## config.mk

```make
export PLATFORM = ihp-sg13g2
export DESIGN_NAME = instr_encoder
export DESIGN_NICKNAME = d
export VERILOG_FILES = /design/src/rtl/instr_encoder_pkg.sv /design/src/rtl/instr_encoder_format.sv /design/src/rtl/instr_encoder.sv
export SDC_FILE = /design/constraint.sdc
export NUM_CORES = 1
export LEC_CHECK = 0
export BUFFER_PORTS_ARGS = -buffer_cell sg13g2_buf_1
export CELL_PAD_IN_SITES_DETAIL_PLACEMENT = 0
export CELL_PAD_IN_SITES_GLOBAL_PLACEMENT = 1
export CORE_MARGIN = 22
export CORE_UTILIZATION = 49
export DETAILED_ROUTE_END_ITERATION = 10
export PLACE_DENSITY_LB_ADDON = 0.1
export SLEW_MARGIN = 20
export SYNTH_ARGS = -nofsm -noshare
export SYNTH_HDL_FRONTEND = slang
export SYNTH_SLANG_ARGS = --single-unit
export TNS_END_PERCENT = 20
```

## constraint.sdc

```tcl
create_clock -name clk -period 2.84 [get_ports clk]
set_clock_uncertainty 0.2 [all_clocks]
set_input_delay 0.284 -clock clk [delete_from_list [all_inputs] [get_ports clk]]
set_output_delay 0.284 -clock clk [all_outputs]
set_load 0.005 [all_outputs]
```

## src/rtl/instr_encoder_pkg.sv

```systemverilog
// Shared types and constants for the RV64 instruction encoder.
package instr_encoder_pkg;

   typedef enum logic [2:0] {
      ENC_R  = 3'd0,
      ENC_I  = 3'd1,
      ENC_S  = 3'd2,
      ENC_B  = 3'd3,
      ENC_U  = 3'd4,
      ENC_J  = 3'd5,
      ENC_LI = 3'd6
   } enc_kind_t;

   localparam logic [6:0]  OPC_LUI     = 7'h37;
   localparam logic [6:0]  OPC_OPIMM   = 7'h13;
   localparam logic [6:0]  OPC_OPIMM32 = 7'h1B;
   localparam logic [31:0] NOP_INSTR   = 32'h0000_0013;

   // Enum value doubles as the bit index in the per-request step mask.
   typedef enum logic [2:0] {
      LI_LUI     = 3'd0,
      LI_ADDIW   = 3'd1,
      LI_SLLI11A = 3'd2,
      LI_ADDI_C2 = 3'd3,
      LI_SLLI11B = 3'd4,
      LI_ADDI_C1 = 3'd5,
      LI_SLLI10  = 3'd6,
      LI_ADDI_C0 = 3'd7
   } li_step_t;

   localparam int LI_STEPS = 8;

   // True when every bit of v above msb is a copy of bit msb.
   function automatic logic sext_ok(input logic [63:0] v, input int msb);
      logic [63:0] s;
      s = $signed(v) >>> msb;
      return (s == '0) || (s == '1);
   endfunction

   function automatic logic [63:0] sext12(input logic [11:0] v);
      return {{52{v[11]}}, v};
   endfunction

   // Lowest enabled step at or above index 'from'; LI_ADDI_C0 if none.
   function automatic li_step_t next_step(input logic [LI_STEPS-1:0] m, input int from);
      li_step_t s;
      s = LI_ADDI_C0;
      for (int i = LI_STEPS - 1; i >= 0; i--) begin
         if (m[i] && (i >= from)) s = li_step_t'(i[2:0]);
      end
      return s;
   endfunction

endpackage

```

## src/rtl/instr_encoder_format.sv

```systemverilog
// Combinational RV field packer: kind + fields + 64-bit immediate -> 32-bit word.
// With INSTR_ENCODER_RANGE_CHECK_EN defined, flags immediates that do not fit their field.
module instr_format
   import instr_encoder_pkg::*;
(
   input  enc_kind_t   kind_i,
   input  logic [6:0]  opcode_i,
   input  logic [2:0]  f3_i,
   input  logic [6:0]  f7_i,
   input  logic [4:0]  rd_i,
   input  logic [4:0]  rs1_i,
   input  logic [4:0]  rs2_i,
   input  logic [63:0] imm_i,
   output logic [31:0] word_o,
   output logic        err_o
);

   always_comb begin
      word_o = '0;
      case (kind_i)
         ENC_R:   word_o = {f7_i, rs2_i, rs1_i, f3_i, rd_i, opcode_i};
         ENC_I:   word_o = {imm_i[11:0], rs1_i, f3_i, rd_i, opcode_i};
         ENC_S:   word_o = {imm_i[11:5], rs2_i, rs1_i, f3_i, imm_i[4:0], opcode_i};
         ENC_B:   word_o = {imm_i[12], imm_i[10:5], rs2_i, rs1_i, f3_i,
                            imm_i[4:1], imm_i[11], opcode_i};
         ENC_U:   word_o = {imm_i[31:12], rd_i, opcode_i};
         ENC_J:   word_o = {imm_i[20], imm_i[10:1], imm_i[11], imm_i[19:12], rd_i, opcode_i};
         default: word_o = '0;
      endcase
   end

`ifdef INSTR_ENCODER_RANGE_CHECK_EN
   always_comb begin
      err_o = 1'b0;
      case (kind_i)
         ENC_I, ENC_S: err_o = !sext_ok(imm_i, 11);
         ENC_B:        err_o = !sext_ok(imm_i, 12);
         ENC_J:        err_o = !sext_ok(imm_i, 20);
         ENC_U:        err_o = !sext_ok(imm_i, 31);
         default:      err_o = 1'b0;
      endcase
   end
`else
   logic unused_imm_hi;
   assign unused_imm_hi = ^imm_i[63:32];
   assign err_o         = 1'b0;
`endif

endmodule

```

## src/rtl/instr_encoder.sv

```systemverilog
// Valid/ready encoder turning structured requests into RV64 words, expanding LI into
// lui/addiw/slli/addi. Optional immediate range flag: define INSTR_ENCODER_RANGE_CHECK_EN.
module instr_encoder
   import instr_encoder_pkg::*;
#(
   parameter bit SKIP_ZERO = 1'b1
) (
   input  logic        clk,
   input  logic        reset_n,
   input  logic        req_valid,
   output logic        req_ready,
   input  logic [2:0]  req_kind,
   input  logic [6:0]  req_opcode,
   input  logic [2:0]  req_f3,
   input  logic [6:0]  req_f7,
   input  logic [4:0]  req_rd,
   input  logic [4:0]  req_rs1,
   input  logic [4:0]  req_rs2,
   input  logic [63:0] req_imm,
   output logic        instr_valid,
   input  logic        instr_ready,
   output logic [31:0] instr,
   output logic        instr_last,
   output logic        instr_err
);

   typedef enum logic {S_IDLE, S_EMIT} state_t;

   state_t              state_q, state_d;
   li_step_t            step_q, step_d;
   enc_kind_t           kind_in, kind_q;
   logic [6:0]          op_q, f7_q;
   logic [2:0]          f3_q;
   logic [4:0]          rd_q, rs1_q, rs2_q;
   logic [63:0]         imm_q;
   logic                li_q, small_q, nop_q;
   logic [19:0]         hi20_q, hi20_d;
   logic [11:0]         lo12_q, lo12_d;
   logic [LI_STEPS-1:0] mask_q, mask_d;
   li_step_t            first_d;
   logic                li_in, nop_d, small_d, fits32;
   logic [31:0]         u32;
   logic                emit, last, hs, accept;

   assign kind_in = enc_kind_t'(req_kind);

   // Plan for the incoming request. Non-LI requests reuse the single C0 slot so
   // that "last" falls out of the same mask logic.
   always_comb begin
      li_in   = (kind_in == ENC_LI);
      fits32  = sext_ok(req_imm, 31);
      nop_d   = li_in && (req_rd == '0);
      small_d = li_in && (nop_d || sext_ok(req_imm, 11));
      u32     = fits32 ? req_imm[31:0] : req_imm[63:32];
      hi20_d  = 20'((u32 + 32'h800) >> 12);
      lo12_d  = u32[11:0];
      mask_d  = '0;
      if (!li_in || small_d) begin
         mask_d[LI_ADDI_C0] = 1'b1;
      end else begin
         mask_d[LI_LUI]   = 1'b1;
         mask_d[LI_ADDIW] = !(SKIP_ZERO && (lo12_d == '0));
         if (!fits32) begin
            mask_d[LI_SLLI11A] = 1'b1;
            mask_d[LI_SLLI11B] = 1'b1;
            mask_d[LI_SLLI10]  = 1'b1;
            mask_d[LI_ADDI_C2] = !(SKIP_ZERO && (req_imm[31:21] == '0));
            mask_d[LI_ADDI_C1] = !(SKIP_ZERO && (req_imm[20:10] == '0));
            mask_d[LI_ADDI_C0] = !(SKIP_ZERO && (req_imm[9:0] == '0));
         end
      end
      first_d = next_step(mask_d, 0);
   end

   always_comb begin
      emit      = (state_q == S_EMIT);
      last      = ((mask_q >> step_q) >> 1) == '0;
      hs        = emit && instr_ready;
      req_ready = !emit || (hs && last);
      accept    = req_valid && req_ready;
      state_d   = state_q;
      step_d    = step_q;
      if (accept) begin
         state_d = S_EMIT;
         step_d  = first_d;
      end else if (hs) begin
         if (last) state_d = S_IDLE;
         else      step_d  = next_step(mask_q, int'(step_q) + 1);
      end
   end

   always_ff @(posedge clk or negedge reset_n) begin
      if (!reset_n) begin
         state_q <= S_IDLE;
         step_q  <= LI_LUI;
         kind_q  <= ENC_R;
         op_q    <= '0;
         f3_q    <= '0;
         f7_q    <= '0;
         rd_q    <= '0;
         rs1_q   <= '0;
         rs2_q   <= '0;
         imm_q   <= '0;
         li_q    <= 1'b0;
         small_q <= 1'b0;
         nop_q   <= 1'b0;
         hi20_q  <= '0;
         lo12_q  <= '0;
         mask_q  <= '0;
      end else begin
         state_q <= state_d;
         step_q  <= step_d;
         if (accept) begin
            kind_q  <= kind_in;
            op_q    <= req_opcode;
            f3_q    <= req_f3;
            f7_q    <= req_f7;
            rd_q    <= req_rd;
            rs1_q   <= req_rs1;
            rs2_q   <= req_rs2;
            imm_q   <= req_imm;
            li_q    <= li_in;
            small_q <= small_d;
            nop_q   <= nop_d;
            hi20_q  <= hi20_d;
            lo12_q  <= lo12_d;
            mask_q  <= mask_d;
         end
      end
   end

   enc_kind_t   f_kind;
   logic [6:0]  f_op, f_f7;
   logic [2:0]  f_f3;
   logic [4:0]  f_rd, f_rs1, f_rs2;
   logic [63:0] f_imm;
   logic [31:0] fmt_word;
   logic        fmt_err;

   // LI steps all write rd; every step after lui reads rd back, except the small form.
   always_comb begin
      f_kind = kind_q;
      f_op   = op_q;
      f_f3   = f3_q;
      f_f7   = f7_q;
      f_rd   = rd_q;
      f_rs1  = rs1_q;
      f_rs2  = rs2_q;
      f_imm  = imm_q;
      if (li_q) begin
         f_kind = ENC_I;
         f_op   = OPC_OPIMM;
         f_f3   = 3'd0;
         f_f7   = '0;
         f_rs1  = rd_q;
         f_rs2  = '0;
         case (step_q)
            LI_LUI: begin
               f_kind = ENC_U;
               f_op   = OPC_LUI;
               f_imm  = {{32{hi20_q[19]}}, hi20_q, 12'h000};
            end
            LI_ADDIW: begin
               f_op  = OPC_OPIMM32;
               f_imm = sext12(lo12_q);
            end
            LI_SLLI11A, LI_SLLI11B: begin
               f_f3  = 3'd1;
               f_imm = 64'd11;
            end
            LI_SLLI10: begin
               f_f3  = 3'd1;
               f_imm = 64'd10;
            end
            LI_ADDI_C2: f_imm = {53'd0, imm_q[31:21]};
            LI_ADDI_C1: f_imm = {53'd0, imm_q[20:10]};
            default: begin
               if (small_q) begin
                  f_rs1 = '0;
                  f_imm = sext12(lo12_q);
               end else begin
                  f_imm = {54'd0, imm_q[9:0]};
               end
            end
         endcase
      end
   end

   instr_format u_format (
      .kind_i   (f_kind),
      .opcode_i (f_op),
      .f3_i     (f_f3),
      .f7_i     (f_f7),
      .rd_i     (f_rd),
      .rs1_i    (f_rs1),
      .rs2_i    (f_rs2),
      .imm_i    (f_imm),
      .word_o   (fmt_word),
      .err_o    (fmt_err)
   );

   assign instr_valid = emit;
   assign instr       = !emit ? 32'h0 : (nop_q ? NOP_INSTR : fmt_word);
   assign instr_last  = emit && last;
   assign instr_err   = emit && fmt_err && !li_q;

endmodule

```

* Word-level counts from Yosys, hierarchy flattened
Index checks and enable logic that the tools add are counted.
** Operators by class
- Add/sub/neg operators :: 2
- Multiplexer cells :: 41
- Multipliers :: 0
- Divide/modulo/power cells :: 0
- Shifts and indexed selects :: 1
- Reduce and logical (&&, ||, !) cells :: 41
- Order comparisons :: 7
- Equality and inequality tests :: 15
- Bitwise logic cells :: 0
** Operators by type and width (count)
- 32-bit case mux with 6 select lines :: 2
- 32-bit 2-to-1 mux :: 5
- 64-bit == test (second input constant) :: 2
- 64-bit zero test :: 2
- 3-bit 2-to-1 mux :: 16
- 32-bit by 12-bit adder with 32-bit output (second input constant) :: 1
- 11-bit zero test :: 2
- 7-bit 2-to-1 mux :: 3
- 5-bit 2-to-1 mux :: 4
- 3-bit == test (second input constant) :: 6
- 1-bit logical AND :: 13
- 3-bit by 2-bit == test with 1-bit output (second input constant) :: 4
- 3-bit by 4-bit >= comparator with 1-bit output (first input constant) :: 3
- 12-bit zero test :: 1
- 6-bit case mux with 2 select lines :: 1
- 10-bit zero test :: 1
- 1-bit by 4-bit >= comparator with 1-bit output (first input constant) :: 2
- 2-bit by 4-bit >= comparator with 1-bit output (first input constant) :: 2
- 8-bit zero test :: 1
- 8-bit by 3-bit >> shifter with 8-bit output :: 1
- 1-bit 2-to-1 mux :: 7
- 7-bit OR reduction :: 1
- 3-bit by 1-bit == test with 1-bit output (second input constant) :: 2
- 1-bit zero test :: 6
- 11 further kinds :: 19
** Storage, ports and cells
- Logic and storage cells :: 123
- Input bits :: 103
- Register bits after elaboration :: 114
- Memory bits (writable) :: 0
- Memories kept :: 0
- Bits in read-only memories :: 0
- Latch bits :: 0
- Output and inout bits :: 36

* Longest topological paths before layout
Gate-level depths: netlist of run 1.
- Word-level depth :: 14
- Depth in mapped cells :: 10
- Mapped depth without buffers :: 6

* Cells and area by module
Synthesis of run 1 repeated with hierarchy kept, for this count alone.
** Unflattened totals
- Cells, all modules :: 1018
- Area total of the unflattened synthesis :: 15980.8 µm²
** Modules (own cells, without submodules)
- instr_encoder :: sequential area each 7005.4 µm², area an instance 14843.8 µm², instances 1, cells an instance 910
- instr_format :: sequential area each 0.0 µm², area an instance 1137.0 µm², instances 1, cells an instance 108

* Worst setup path before layout of run 1
OpenSTA, ideal clock, no wires.
- Path kind :: input-to-reg
- Start point :: input port req_imm[50]
- End point :: register lo12_q[11]
- Arrival time :: 1443 ps
- Required time :: 2518 ps
- Path slack :: 1075 ps
- Stages :: 9
- Buffers on the path :: 3
- Library setup time :: 122 ps
- Cell sequence :: buf_16 nand4_1 nor4_2 nand3_1 nand2b_2 buf_8 buf_16 mux2_1 mux2_1
** On the way
- Cells in the longest elaborated chain, start to end :: 3
- Elaborated cells on any way between the ends :: 4
- Classes of those cells :: 1 x eq/ne; 1 x mux; 2 x reduce/logical
** RTL lines
- start, declared :: RTL line instr_encoder.sv:19 : input logic [63:0] req_imm,
- 64-bit == test / 64-bit zero test (equally long branches) :: RTL line instr_encoder_pkg.sv:37 : return (s == '0) || (s == '1);
- 1-bit logical OR (*) :: RTL line instr_encoder_pkg.sv:37
- 32-bit 2-to-1 mux (*) :: RTL line instr_encoder.sv:54 : u32 = fits32 ? req_imm[31:0] : req_imm[63:32];
- end signal, assigned :: RTL line instr_encoder.sv:126 : lo12_q <= lo12_d;
- end, declared :: RTL line instr_encoder.sv:38 : logic [11:0] lo12_q, lo12_d;
Every way passes the cells marked *; elsewhere a longest branch is shown, timed or not.
A chain may end at the register's enable or synchronous reset.

* Final worst setup path of run 1
- Start point :: register step_q[0]
- End point :: output port instr[16]
** On the way
- Cells in the longest elaborated chain, start to end :: 7
- Elaborated cells on any way between the ends :: 24
- Classes of those cells :: 11 x eq/ne; 9 x mux; 4 x reduce/logical
** RTL lines
- start, declared :: RTL line instr_encoder.sv:30 : li_step_t step_q, step_d;
- start signal, assigned :: RTL line instr_encoder.sv:112 : step_q <= step_d;
- 3-bit by 2-bit == test with 1-bit output (tied with other cells) :: RTL line instr_encoder.sv:157 : case (step_q)
- 2-bit OR reduction (tied with other cells)
- 32-bit case mux with 6 select lines (tied with other cells) :: RTL line instr_encoder.sv:157
- 32-bit 2-to-1 mux (tied with other cells) :: RTL line instr_encoder.sv:150 : if (li_q) begin
- 32-bit case mux with 6 select lines (*) :: RTL line instr_encoder_format.sv:20 : case (kind_i)
- 32-bit 2-to-1 mux (*) (2 in series) :: RTL line instr_encoder.sv:203 : assign instr = !emit ? 32'h0 : (nop_q ? NOP_INSTR : fmt_word);
- end, declared :: RTL line instr_encoder.sv:22 : output logic [31:0] instr,
Marks and branches as above.

==> results.md, run 1 <==
* Status: finished, violations left
* Failing checks: fanout limit
* Average vias per placed instance at 6.74
* Total Routed Length at 34000 um
* WS Path Type: flip-flop to output port
* CTS Sinks at 111
* Max cap viols at 0
* Antenna cells at 0
* H-tree depth at 4
* Vias in the first global route at 6937
* Full die area at 0.0426 mm2
* HP Class: input pin to flip-flop
* Unrepaired setup endpoints after global routing: no
* Drt drc at 0
* DR vias at 6900
* WL/cell at roughly 33 um
* Worst-Skew Late Latency at 0.30 ns
* DPL Wire Length at around 28000 um
* Synthesized flop and latch total at 111
* Achievable Freq at 392 MHz
* Largest net degree at the start of global routing at 17
* Die height at 206 um
* IO Port Bufs at 137
* WHS Path Cells at 3
* Pint at 0.00504 W
* Worst rel slew slack at 83.4%
* Clk buf depth at 2
* Cell Pwr Density at 470 mW/mm2
* Metal2 WL at 17500 um
* Final instance area at 0.0152 mm2
* Initial antenna violation count at 0
* Switching Fraction at between 20% and 30%
* Reg2reg path depth at 10
* Max-fanout violation count at 1
* CORE AREA at 0.0258 mm2
* CTS Hold Bufs at between 40 and 50
* Peak supply drop at 6.25 mV
* R2R Path Start: step_q[1]
* Worst reg2reg endpoint: hi20_q[19]
* Tapcell Cnt at 0
* Post-cts resize count at 0
* Share of Yosys cell area claimed by the top area cell type at a little over two fifths
* Fin crit period at 2.55 ns
* Leading area contributor after synthesis: dfrbpq_1
* Net total in the final layout at 1128
* Post-Synthesis Cells at 819
* Flop pwr share at 48.7%
* Initial Util at 50.2%
* CP max FO at 7
* Worst Tran Pin Value at approximately 0.42 ns
* Row count at 42
* Clock share of power at ~18%
* CTS buffer count at 17
* Boundary pin count at 139
* Startpoint class of the critical path: flip-flop
* Placement Cell Area at 0.0138 mm2
* Horiz. Die Dim at roughly 210 um
* Final Max Tran Viols at 0
* Syn nets at ~920
* First DRT Iteration DRCs at 499
* Sequential fraction of the synthesis area at 42.1%
* Critical Path RT at 2.36 ns
* Root buffer cell: buf_8
* Worst path arrival time at 2.07 ns
* Finish-stage setup viols at 0
* Crit share post-route at about nine tenths
* Syn_area_per_cell at roughly 16 um2
* CP startpoint: step_q[0]
* Metal4 Wirelength at 1220 um
* Crit. End Element: output port
* Cell variety after synth at 35
* YS warnings at 1
* Main synth FF type: dfrbpq_1
* First-pass GRT wire length at between 50000 and 60000 um
* Placer Congestion at 0.553
* Fillers at 1406
* Post-CTS Repair Setup Buffers at 0
* Most common cell after layout, fill and taps aside: buf_1
* CTS tree: done
* Metal3 WL at 15300 um
* Area growth from synthesis to layout at 17.9%
* Synthesized area at 0.0129 mm2
* Hold Vio Cnt, Final at 0
* Fraction of layout cells with a size suffix above 1 at 3.22%
* DR pass1 iterations at 4
* CTS clock-pin slew for the worst setup and hold paths at 0.03 ns
* Most frequent cells in the layout: buf_1 (221), dfrbpq_1 (111), nand2_1 (87), o21ai_1 (86), mux2_1 (76)
* Synth area leaders: dfrbpq_1 (42%), mux2_1 (11%), o21ai_1 (6.0%)
* Comb pwr share at 33.4%
* Grt total ovfl at 0
* P_sw at 0.00212 W
* GRT Total Usage at about a tenth
* R2r setup slk at 0.74 ns
* Routed Antenna Nets at 0
* Hold EP: imm_q[13]
* HP Start: req_imm[13]
* Pleak at 745 nW
* Setup TNS at 0 ns
cells by family after synthesis:
kind of cell	after synthesis	synth area share, %
other	1	0.0562
AO/OA/AOI/OAI	212	16.3
flip-flops	111	42.1
XOR/XNOR	31	3.48
buffers and inverters	108	7.11
AND/OR/NAND/NOR	272	19.0
multiplexers	84	11.9
worst max path at each step:
stage / endpoint / depth (start not counted) / slack, ns
2_1_floorplan: lo12_q[11] / 9 / 1.08
4_1_cts: instr[15] / 9 / 0.30
5_1_grt: instr[7] / 9 / 0.08
3_3_place_gp: small_q / 7 / 0.68
6_report: instr[16] / 9 / 0.29
3_5_place_dp: lo12_q[6] / 8 / 0.60
per-layer routing:
metal   track usage (%)  part of all wire, %
Metal4            0.178                  3.6
Metal2             26.8                   51
Metal3             16.7                   45
Metal5                0                    0
critical path, stage by stage, from the launching register on:
cell and delay, ns:
dfrbpq_1 0.21, buf_1 0.15, inv_1 0.15, a21oi_1 0.30, nand3_1 0.33, buf_1 0.20
buf_1 0.15, a21o_1 0.13, o21ai_1 0.04, buf_1 0.11
Yosys cell counts (all sizes together), types with 12 or more instances:
| library cell | count |
|---|---|
| a21o | 13 |
| a21oi | 57 |
| a22oi | 46 |
| buf | 78 |
| dfrbpq | 111 |
| inv | 30 |
| mux2 | 84 |
| nand2 | 87 |
| nand3 | 30 |
| nand3b | 16 |
| nand4 | 16 |
| nor2 | 41 |
| nor3 | 13 |
| nor4 | 20 |
| o21ai | 86 |
| xnor2 | 19 |
| xor2 | 12 |
power by group through the flow:
stage | clock network [W] | registers (W) | logic, W
finish | 0.00128 | 0.00349 | 0.00239
global route | 0.00135 | 0.00355 | 0.00263
CTS | 0.00129 | 0.00349 | 0.00239
detailed placement | 0 | 0.00351 | 0.00234
global placement | 0 | 0.00349 | 0.00231
floorplan | 0 | 0.00331 | 0.00162
final cells by class:
class | instances | area [um2] | area share, %
multi-input combinational | 599 | 6560 | 43.0
sequential | 111 | 5440 | 35.7
timing repair buffer | 265 | 2320 | 15.2
clock buffer | 17 | 749 | 4.92
inverter | 30 | 163 | 1.07
tie | 1 | 7.26 | 0.0476
clock inverter | 1 | 5.44 | 0.0357
registers in the layout, summed over array words and instances (netlist names):
register / count
nop_q: 1
imm_q: 32
hi20_q: 20
f_rd: 5
small_q: 1
mask_q: 5
rs2_q: 5
rs1_q: 5
f7_q: 7
instr_valid: 1
op_q: 7
f3_q: 3
lo12_q: 12
step_q: 3
kind_q: 3
li_q: 1
metrics by stage:
step | util (%) | power (W) | hold slack (ns) | cells | worst slack, ns
3_5_place_dp | 53.6 | 0.00585 | 0.0793 | 965 | 0.600
6_report | 59.1 | 0.00716 | 0.0187 | 1024 | 0.287
5_1_grt | 59.1 | 0.00753 | 0.00674 | 1024 | 0.0816
3_3_place_gp | 53.6 | 0.00580 | 0.0801 | 965 | 0.675
2_1_floorplan | - | 0.00493 | 0.0628 | 819 | 1.08
4_1_cts | 59.1 | 0.00717 | 0.00151 | 1024 | 0.300
(Power assumes the default switching activity.)
==> run 2, diff against run 1 <==
--- a/config.mk
+++ b/config.mk
@@ -9,7 +9,7 @@
 export CELL_PAD_IN_SITES_DETAIL_PLACEMENT = 0
 export CELL_PAD_IN_SITES_GLOBAL_PLACEMENT = 1
 export CORE_MARGIN = 22
-export CORE_UTILIZATION = 49
+export CORE_UTILIZATION = 45
 export DETAILED_ROUTE_END_ITERATION = 10
 export PLACE_DENSITY_LB_ADDON = 0.1
 export SLEW_MARGIN = 20
==> constraint.sdc (replaced) <==
create_clock -name clk -period 2.75 [get_ports clk]
set_clock_uncertainty 0.2 [all_clocks]
set_input_delay 0.275 -clock clk [delete_from_list [all_inputs] [get_ports clk]]
set_output_delay 0.275 -clock clk [all_outputs]
set_load 0.005 [all_outputs]
==> results.md, run 2 (synthesis results as in run 1) <==
* Placer Congestion at 0.568
* Worst hold slack at 0.0223 ns
* CTS Sinks at 111
* Setup TNS at 0 ns
* Grt total ovfl at 0
* Tot Pwr at 0.00737 W
* Startpoint class of the critical path: flip-flop
* Most frequent cells in the layout: buf_1 (219), dfrbpq_1 (111), nand2_1 (87), o21ai_1 (86), mux2_1 (76)
* Net total in the final layout at about 1100
* Peak supply drop at approximately 6.3 mV
* WS Path Type: flip-flop to output port
* First-pass GRT wire length at 51700 um
* Cell Pwr Density at 484 mW/mm2
* Area growth from synthesis to layout at 18.0%
* HP Class: input pin to flip-flop
* Horiz. Die Dim at 213 um
* Hold Vio Cnt, Final at 0
* Status: finished, violations left
* Pleak at 891 nW
* CTS clock-pin slew for the worst setup and hold paths at 0.03 ns
* Worst Tran Pin Value at 0.404 ns
* Finish-stage setup viols at 0
* Most common cell after layout, fill and taps aside: buf_1
* Boundary pin count at 139
* Max FFs per register at 32
* Vias in the first global route at 7032
* H-tree depth at 4
* Clk buf depth at 2
* Unrepaired setup endpoints after global routing: no
* Tapcell Cnt at 0
* Crit share post-route at 90.2%
* CTS Hold Bufs at 42
* Top reg by flops: imm_q
* Failing checks: fanout limit
* CTS buffer count at 17
* First DRT Iteration DRCs at roughly 400
* Post-cts resize count at 0
* Achievable Freq at 403 MHz
* Root buffer cell: buf_8
* IO Port Bufs at 137
* CTS tree: done
* WL/cell at between 30 and 40 um
* Full die area at 0.0456 mm2
* Average vias per placed instance at around 6.8
* Initial Util at 46.0%
* Worst rel slew slack at 83.9%
* Antenna cells at 0
* Die height at 213 um
* CORE AREA at about 0.028 mm2
* GRT Total Usage at between 10% and 20%
* Total Routed Length at between 30000 and 40000 um
* Max cap viols at 0
* DR vias at 6922
* CP max FO at 8
* Fillers at roughly 1600
* Initial antenna violation count at 0
* Drt drc at 0
* Routed Antenna Nets at 0
* Crit. End Element: output port
* Final Max Tran Viols at 0
* Critical Path RT at about 2.3 ns
* Placed Cells incl. Taps at 965
* Fraction of layout cells with a size suffix above 1 at 3.41%
* Fin crit period at about 2.5 ns
* Row count at 44
* Max-fanout violation count at 1
* Worst path arrival time at 2.01 ns
* Final core occ at 54.2%
* Worst-Skew Late Latency at about 0.30 ns
* Non-Filler Instances at just over 1000
* Largest regs: imm_q (32), hi20_q (20), lo12_q (12)
* DR pass1 iterations at 4
* DPL Wire Length at slightly below 30000 um
* Post-CTS Repair Setup Buffers at 0
* Largest net degree at the start of global routing at 17
run 2: cell types whose count changed in the layout (fill, tap and decap cells not counted):
cell,change
buf_2,+3
dlygate4sd3_1,+1
buf_1,-2
buf_8,-1
run 2: power by group:
part | switching (W) | internal (W) | total [W]
Combinational | 0.00135 | 0.00110 | 0.00245
Clock | 0.000450 | 0.000872 | 0.00132
Sequential | 0.000367 | 0.00323 | 0.00360
Total | 0.00217 | 0.00520 | 0.00737
run 2: per-stage QoR:
stage | instance area, um2 | setup slack [ns]
final | 15200 | 0.269
after global routing | 15200 | 0.0549
after CTS | 15200 | 0.277
after detailed placement | 13800 | 0.527
after global placement | 13800 | 0.589
after floorplan | 12900 | 0.994
run 2: critical path, cell delays in order, from the launching register on:
cell      delay (ns)
dfrbpq_1        0.24
inv_1           0.14
buf_1           0.19
nand2_1         0.29
o21ai_1         0.24
buf_1           0.22
a21oi_1         0.08
nor3_1          0.11
a21oi_1         0.10
buf_1           0.10
run 2: final cells by class:
class / instances / area, um2 / area share, %
multi-input combinational: 599 / 6560 / 43.0
sequential: 111 / 5440 / 35.7
timing repair buffer: 266 / 2320 / 15.2
clock buffer: 17 / 749 / 4.92
inverter: 30 / 163 / 1.07
tie: 1 / 7.26 / 0.0476
clock inverter: 1 / 5.44 / 0.0357
run 2: path summary, 6_finish.rpt:
check                            from         end  slack [ns]  cells past startpoint
hold reg to reg            hi20_q[18]  hi20_q[18]        0.08                      2
setup reg to reg            step_q[1]    imm_q[4]        0.73                      8
setup / recovery                 li_q   instr[31]        0.27                      9
min in group asynchronous     reset_n  hi20_q[11]        0.16                      1
hold / removal             req_imm[6]    imm_q[6]        0.02                      2
max in group asynchronous     reset_n    imm_q[4]        1.44                      4
run 2: routing by layer:
| metal | global-route usage [%] | wire length [um] | vias to the layer above |
|---|---|---|---|
| Metal1 | - | - | 3404 |
| Metal5 | 0 | 0 | - |
| Metal2 | 25.4 | 17200 | 3305 |
| Metal3 | 16.3 | 16100 | 213 |
| Metal4 | 0.364 | 1620 | 0 |
==> run 3, diff against run 2 <==
==> constraint.sdc (replaced) <==
create_clock -name clk -period 2.4 [get_ports clk]
set_clock_uncertainty 0.2 [all_clocks]
set_input_delay 0.24 -clock clk [delete_from_list [all_inputs] [get_ports clk]]
set_output_delay 0.24 -clock clk [all_outputs]
set_load 0.005 [all_outputs]
==> results.md, run 3 (synthesis results as in run 1) <==
* Status: finished, violations left
* Failing checks: fanout limit
* Most frequent cells in the layout: buf_1 (221), dfrbpq_1 (111), o21ai_1 (86), nand2_1 (86), mux2_1 (76)
* Placer Congestion at about 0.57
* Row count at 44
* HP Class: input pin to flip-flop
* Worst-Skew Late Latency at ~0.3 ns
* H-tree depth at 4
* Initial antenna violation count at 0
* Worst hold slack at 0.0219 ns
* Unrepaired setup endpoints after global routing: no
* Achievable Freq at 444 MHz
* Fraction of layout cells with a size suffix above 1 at 4.00%
* Clk buf depth at 2
* Worst path arrival time at 1.81 ns
* Worst reg2reg endpoint: imm_q[11]
* Fin crit period at about 2.3 ns
* HP Start: req_imm[28]
* DR vias at 6987
* R2R Path Start: step_q[1]
* WP buf/inv at 3
* Pleak at 877 nW
* Total Routed Length at 35100 um
* Root buffer cell: buf_8
* CP max-delay cell: nand3_1
* CTS clock-pin slew for the worst setup and hold paths at roughly 0.030 ns
* Peak supply drop at approximately 7.2 mV
* Metal3 WL at 16100 um
* Antenna cells at 0
* Most used cell, CP: a21oi_1
* WHS Path Cells at 2
* CTS buffer count at 17
* Die height at between 200 and 250 um
* Max FFs per register at 32
* WS Path Type: flip-flop to output port
* Worst Tran Pin Value at 0.421 ns
* Hold Vio Cnt, Final at 0
* CTS Sinks at about 110
* CP Cell Sequence: inv_1 > a21oi_1 > nand3_1 > buf_2 > a21oi_1 > a221oi_1 > nor2_1 > buf_1
* Metal4 Wirelength at 1280 um
* Net total in the final layout at 1155
* Vias in the first global route at 7088
* R2r setup slk at 0.42 ns
* Average vias per placed instance at 6.65
* Grt total ovfl at 0
* Critical Path RT at 1.96 ns
* Finish-stage setup viols at 0
* WL/cell at 33.4 um
* Full die area at 0.0456 mm2
* Max-fanout violation count at 1
* Placed Cells incl. Taps at 970
* Tapcell Cnt at 0
* Final Max Tran Viols at 0
* DPL Wire Length at 28800 um
* IO Port Bufs at about 140
* Crit. End Element: output port
* Routed Antenna Nets at 0
* Startpoint class of the critical path: flip-flop
* Boundary pin count at 139
* Initial Util at 46.0%
* Top reg by flops: imm_q
* Largest net degree at the start of global routing at 17
* Final core occ at 55.6%
* Horiz. Die Dim at 213 um
* Drt drc at 0
* Most common cell after layout, fill and taps aside: buf_1
* Tot Pwr at ~0.0085 W
* Crit share post-route at 93.8%
* First DRT Iteration DRCs at 387
* Setup TNS at 0 ns
* Non-Filler Instances at 1051
* GRT Total Usage at 10.3%
* Largest regs: imm_q (32), hi20_q (20), lo12_q (12)
* Hold EP: imm_q[28]
* CP max FO at 7
* Cell Pwr Density at 544 mW/mm2
* CP max stage delay at 0.31 ns
* Worst rel slew slack at 83.2%
* Reg2reg path depth at 9
* CTS tree: done
* Area growth from synthesis to layout at 20.8%
* Metal2 WL at 17700 um
* CORE AREA at 0.0281 mm2
* DR pass1 iterations at 5
* Max cap viols at 0
* CP top delay family: buffers and inverters
* First-pass GRT wire length at between 50000 and 60000 um
==> run 3: layout make-up <==
type / instances / area [um2]
clock inverters: 1 / 5.44
flip-flops and latches: 111 / 5440
repair buffers: 292 / 2690
fillers: 1555 / 12500
inverters: 30 / 163
multi-input cells: 599 / 6560
tie cells: 1 / 7.26
clock buffers: 17 / 749
==> run 3: routing by layer <==
layer   vias to the layer above  track usage, %  part of all wire, %
Metal2                     3342            26.0                   51
Metal3                      187            16.3                   46
Metal5                        -               0                    0
Metal4                        0           0.177                  3.6
Metal1                     3458               -                    -
==> run 3: what timing repair did <==
action | 4_1_cts | 5_1_grt
gates resized for setup | 0 | 4
hold buffers | 60 | 0
hold endpoints to repair | 60 | 0
endpoints found under the setup margin | 0 | 9
setup buffers | 0 | 3
==> run 3: worst max path at each step <==
stage | start | end | slack (ns) | cells after the start
global placement | req_imm[36] | lo12_q[6] | 0.33 | 8
detailed placement | req_imm[50] | lo12_q[7] | 0.27 | 8
CTS | step_q[0] | instr[26] | 0.08 | 10
global route | step_q[0] | instr[28] | 0.02 | 8
finish | step_q[0] | instr[27] | 0.15 | 8
floorplan | req_imm[50] | lo12_q[11] | 0.68 | 9
==> run 3: metrics by stage <==
step                      setup WS, ns  cell area [um2]
after floorplan                  0.679            12900
after global placement           0.334            13800
after detailed placement         0.266            13800
after CTS                       0.0752            15600
after global routing            0.0237            15600
final                            0.150            15600
==> run 3: worst register-to-register path, stage by stage (launching register included) <==
cell and delay [ns]:
dfrbpq_1 0.26, buf_1 0.20, nand2_1 0.13, a221oi_1 0.17, o21ai_1 0.09, nand2_1 0.16, buf_2 0.19, buf_1 0.21
nand2_1 0.17, o21ai_1 0.07
==> run 3: report_power, final <==
part	switching (W)	internal, W
Combinational	0.00153	0.00129
Sequential	0.000440	0.00370
Clock	0.000529	0.00100
Total	0.00250	0.00599
